==> config.mk <==
export PLATFORM = ihp-sg13g2
export DESIGN_NAME = reg_file32
export DESIGN_NICKNAME = d
export VERILOG_FILES = /design/src/rtl/scp_pkg.sv /design/src/rtl/reg_waddr_sel.sv /design/src/rtl/reg_file32.sv
export SDC_FILE = /design/constraint.sdc
export NUM_CORES = 2
export LEC_CHECK = 0
export ABC_AREA = 1
export ABC_CLOCK_PERIOD_IN_PS = 32600
export BUFFER_PORTS_ARGS = -buffer_cell sg13g2_buf_2
export CORE_MARGIN = 17
export CORE_UTILIZATION = 45
export DETAILED_ROUTE_END_ITERATION = 8
export PLACE_DENSITY = 0.62
export RECOVER_POWER = 25
export SYNTH_ARGS = -nofsm -noshare
export SYNTH_HDL_FRONTEND = slang
export SYNTH_SLANG_ARGS = --single-unit
==> constraint.sdc <==
create_clock -name clk -period 32.6 [get_ports clk]
set_input_delay 9.78 -clock clk [delete_from_list [all_inputs] [get_ports clk]]
set_output_delay 9.78 -clock clk [all_outputs]
set_load 0.02 [all_outputs]
==> src/rtl/scp_pkg.sv <==
// Shared definitions for the single-cycle core: instruction field positions,
// write-back address select encodings and architectural register numbers.
package scp_pkg;

  localparam int RS_HI = 25;
  localparam int RS_LO = 21;
  localparam int RT_HI = 20;
  localparam int RT_LO = 16;
  localparam int RD_HI = 15;
  localparam int RD_LO = 11;

  typedef enum logic [1:0] {
    WSEL_RT   = 2'b00,
    WSEL_RD   = 2'b01,
    WSEL_RA   = 2'b10,
    WSEL_NONE = 2'b11
  } wsel_e;

  localparam logic [4:0] REG_ZERO = 5'd0;
  localparam logic [4:0] REG_SP   = 5'd29;
  localparam logic [4:0] REG_RA   = 5'd31;

endpackage

==> src/rtl/reg_waddr_sel.sv <==
// Write-back address decode: picks rt, rd or the link register from the
// instruction and qualifies the write (no write to r0 or with reserved select).
module reg_waddr_sel
  import scp_pkg::*;
(
  input  logic [31:0] order,
  input  logic [1:0]  wsel,
  input  logic        we,
  output logic [4:0]  waddr,
  output logic        wr_valid
);

  logic w_unused;
  assign w_unused = ^{order[31:RS_LO], order[RD_LO-1:0]};

  always_comb begin
    waddr    = REG_ZERO;
    wr_valid = 1'b0;
    case (wsel)
      WSEL_RT: waddr = order[RT_HI:RT_LO];
      WSEL_RD: waddr = order[RD_HI:RD_LO];
      WSEL_RA: waddr = REG_RA;
      default: waddr = REG_ZERO;
    endcase
    wr_valid = we && (wsel != WSEL_NONE) && (waddr != REG_ZERO);
  end

endmodule

==> src/rtl/reg_file32.sv <==
// 32 x WIDTH architectural register file: two combinational source ports plus a
// debug port, one write per edge, r0 tied to zero, r29 resets to SP_INIT.
module reg_file32
  import scp_pkg::*;
#(
  parameter int               WIDTH   = 32,
  parameter logic [WIDTH-1:0] SP_INIT = '0
) (
  input  logic             clk,
  input  logic             rst,
  input  logic [31:0]      order,
  input  logic             we,
  input  logic [1:0]       wsel,
  input  logic [WIDTH-1:0] wdata,
  output logic [WIDTH-1:0] rdata1,
  output logic [WIDTH-1:0] rdata2,
  input  logic [4:0]       dbg_addr,
  output logic [WIDTH-1:0] dbg_data,
  output logic [15:0]      wr_count
);

  logic [4:0]       w_waddr;
  logic             w_wr_valid;
  logic [4:0]       w_rs;
  logic [4:0]       w_rt;
  logic [WIDTH-1:0] w_regs [0:31];
  logic [15:0]      r_wr_count;

  reg_waddr_sel u_waddr_sel (
    .order    (order),
    .wsel     (wsel),
    .we       (we),
    .waddr    (w_waddr),
    .wr_valid (w_wr_valid)
  );

  // Each register is its own flop bank so r0 can be a constant rather than storage.
  genvar gi;
  generate
    for (gi = 0; gi < 32; gi++) begin : g_reg
      if (5'(gi) == REG_ZERO) begin : g_zero
        assign w_regs[gi] = '0;
      end else begin : g_store
        localparam logic [WIDTH-1:0] RST_VAL = (5'(gi) == REG_SP) ? SP_INIT : '0;
        logic [WIDTH-1:0] r_q;
        always_ff @(posedge clk or posedge rst) begin
          if (rst) begin
            r_q <= RST_VAL;
          end else if (w_wr_valid && (w_waddr == 5'(gi))) begin
            r_q <= wdata;
          end
        end
        assign w_regs[gi] = r_q;
      end
    end
  endgenerate

  always_ff @(posedge clk or posedge rst) begin
    if (rst) begin
      r_wr_count <= '0;
    end else if (w_wr_valid && (r_wr_count != 16'hFFFF)) begin
      r_wr_count <= r_wr_count + 16'd1;
    end
  end

  assign w_rs     = order[RS_HI:RS_LO];
  assign w_rt     = order[RT_HI:RT_LO];
  assign rdata1   = w_regs[w_rs];
  assign rdata2   = w_regs[w_rt];
  assign dbg_data = w_regs[dbg_addr];
  assign wr_count = r_wr_count;

endmodule

==> impl_metrics.json <==
{
  "end_kind": "primary output",
  "irDropWorstVdd_v": 0.001244,
  "tns_ns": 0,
  "fin_worst_skew_ns": 0.003096,
  "viasPerCell": 7.472,
  "drv_fanout": 1,
  "regToRegEndpoint": "wr_count[3]$_DFFE_PP0P_",
  "hp-class": "reg2reg",
  "arrival_ns": 13.46,
  "slew-limit-headroom_pct": 64.35,
  "routedWlPerCell_um": 41.29,
  "p_leak_nw": 9262,
  "rsz0062_at_grt": "false",
  "finalCriticalPeriod_ns": 23.24,
  "path_class": "in2out",
  "ys_ff_latch": 1008,
  "boundaryPins": 186,
  "synth_area_per_cell_um2": 12.79,
  "gp_congestion": 0.5448,
  "finalWorstSetupSlack_ns": 9.361,
  "synth-seq-area-share_pct": 40.58,
  "antenna_found_initial": 4,
  "start_util_pct": 45.25,
  "dp_hpwl_um": 320600,
  "synth_area_mm2": 0.1217,
  "worstMarginPinSlew_ns": 0.8938,
  "synthTopCellsByCount": "2237 x o21ai_1, 1916 x nand2_1, 1307 x a21oi_1",
  "coreArea_mm2": 0.2690,
  "h-tree-depth": 5,
  "cts_buffers": 175,
  "nets": 10107,
  "clk_latency_ns": 0.43,
  "rows": 137,
  "cp_slowest_stage_delay_ns": 0.30,
  "grtUsageTotal_pct": 16.82,
  "clock-sinks": 1008,
  "grt_pass1_vias": 68489,
  "hp-start": "g_reg[22].g_store.r_q[27]$_DFFE_PP0P_",
  "drive_above_1_share_pct": 3.538,
  "grt_pass1_wl_um": 580200,
  "ys.flop_type": "dfrbpq_1",
  "synthCells": 9514,
  "rr_startpoint": "wr_count[0]$_DFFE_PP0P_",
  "synth.distinct_cells": 33,
  "cp.required_ns": 22.82,
  "status": "complete, but fails checks",
  "syn_nets": 9588,
  "ant_nets": 0,
  "finalHoldViolCount": 0,
  "postCtsSetupBuffers": 0,
  "max_freq_ghz": 0.04303,
  "syn_to_final_growth_pct": 7.246,
  "violations": "fanout limit",
  "synth.most_common_cell": "o21ai_1",
  "crit_top_cell": "buf_1",
  "dp_slack_ns": 9.453,
  "total_power_mw": 4.191,
  "drc": 0,
  "synth-warning-count": 1,
  "crit_chain": "buf_2, inv_1, buf_1, buf_1, buf_1, buf_1, buf_1, buf_1, buf_1, buf_1, buf_1, buf_1, a21oi_1, o21ai_1, a21oi_1, nand3b_1, a21oi_1, o21ai_1, buf_2",
  "hold_end": "g_reg[22].g_store.r_q[27]$_DFFE_PP0P_",
  "cap_viol_max_count": 0,
  "r2r_cells": 12,
  "path_max_fanout": 8,
  "drt_first_pass_iters": 6,
  "fp.dieW_um": 554.0,
  "num_vias": 74977,
  "synth.top_cell.area_share_pct": 40.58,
  "period_share_pct": 71.28,
  "yosys-top-cells-area": "dfrbpq_1 41%, o21ai_1 17%, nand2_1 11%",
  "dr.first_iter.drc_count": 7489,
  "wl_um": 414300,
  "fp.dieH_um": 554.0,
  "clk_pin_slew_ns": 0.02,
  "clk_path_buf_depth": 4,
  "slew_viol_final": 0,
  "die_area_mm2": 0.3069,
  "rrSetupSlack_ns": 30.67,
  "slowest_stage": "buf_1",
  "cts-root-buf": "buf_16",
  "hold_depth": 2,
  "cts_tree": "built",
  "setup_viol": 0,
  "start_kind": "input port",
  "n_tap_cell": 0,
  "cts_resized": 0,
  "overflow": 0,
  "hold_buffers": 0,
  "numPortBuffers": 168,
  "synth_area_leader_cell": "dfrbpq_1",
  "grt_max_degree": 17,
  "p_per_area_mw_per_mm2": 32.11
}
## cell type report
type	count	area, µm²
Sequential cell	1008	49380
Fill cell	16247	138400
Multi-Input combinational cell	6637	57840
Antenna cell	1	5.443
Clock buffer	177	8029
Inverter	593	3239
Timing Repair Buffer	1618	12020
## logic make-up after synthesis
family	Yosys count	share of synthesized area, %
XOR/XNOR	7	0.08350
flip-flops	1008	40.58
buffers and inverters	1869	11.90
AO/OA/AOI/OAI	3781	28.93
AND/OR/NAND/NOR	2845	18.45
multiplexers	4	0.05964
## metal layers
layer   wire length (µm)  GRT usage, %  vias to the layer above
Metal5              2962        0.1717                        -
Metal4             47300         2.331                      226
Metal2            172100         37.35                    35778
Metal1                 -             -                    33826
Metal3            191900         28.34                     5147
## registers in the layout (all words and copies together) (netlist names)
register       count
g.g_store.r_q    992
wr_count          16
## critical path, delay by kind of cell
| kind | cells | cell delay (ns) |
|---|---|---|
| simple gates | 1 | 0.13 |
| compound gates | 5 | 0.50 |
| buf+inv | 13 | 3.03 |
## per-stage QoR
stage          cell area, µm²  hold slack [ns]  utilization, %  cells
3_5_place_dp           122500           0.2806           45.55   9856
4_1_cts                130500           0.2884           48.53  10033
5_1_grt                130500           0.2979           48.52  10033
2_1_floorplan          121700           0.2666               -   9514
3_3_place_gp           122500           0.2772           45.55   9856
6_report               130500           0.2885           48.53  10034
## cells in the final DEF, fill, tap and decap left out, types with 3 or more instances in the layout
cell type and instances:
a21o_1 89, a21oi_1 1307, a221oi_1 86, a22oi_1 61, and2_1 43, buf_1 1465, buf_16 177, buf_2 153
dfrbpq_1 1008, inv_1 589, inv_2 3, mux2_1 4, nand2_1 1916, nand2_2 15, nand2b_1 57, nand3_1 563
nand3b_1 15, nand4_1 93, nor2_1 91, nor2b_1 6, nor3_1 36, nor3_2 3, o21ai_1 2237, xnor2_1 4
xor2_1 3
## power breakdown
group          total [mW]  internal [mW]  switching [mW]
clock                1.22          0.791           0.421
combinational       0.676          0.227           0.448
sequential           2.30           2.10           0.191
total                4.19           3.12            1.06
## how the worst max path moves through the flow
stage	endpoint	slack [ns]	startpoint	cells after the start
6_report	rdata1[2]	9.36	order[23]	19
2_1_floorplan	g_reg[10].g_store.r_q[0]$_DFFE_PP0P_	5.74	rst	1
3_5_place_dp	rdata1[2]	9.45	order[23]	19
5_1_grt	rdata1[2]	9.14	order[23]	19
3_3_place_gp	rdata1[2]	9.47	order[23]	19
4_1_cts	rdata1[2]	9.46	order[23]	19
No activity file was read; power rests on OpenSTA's default activity.
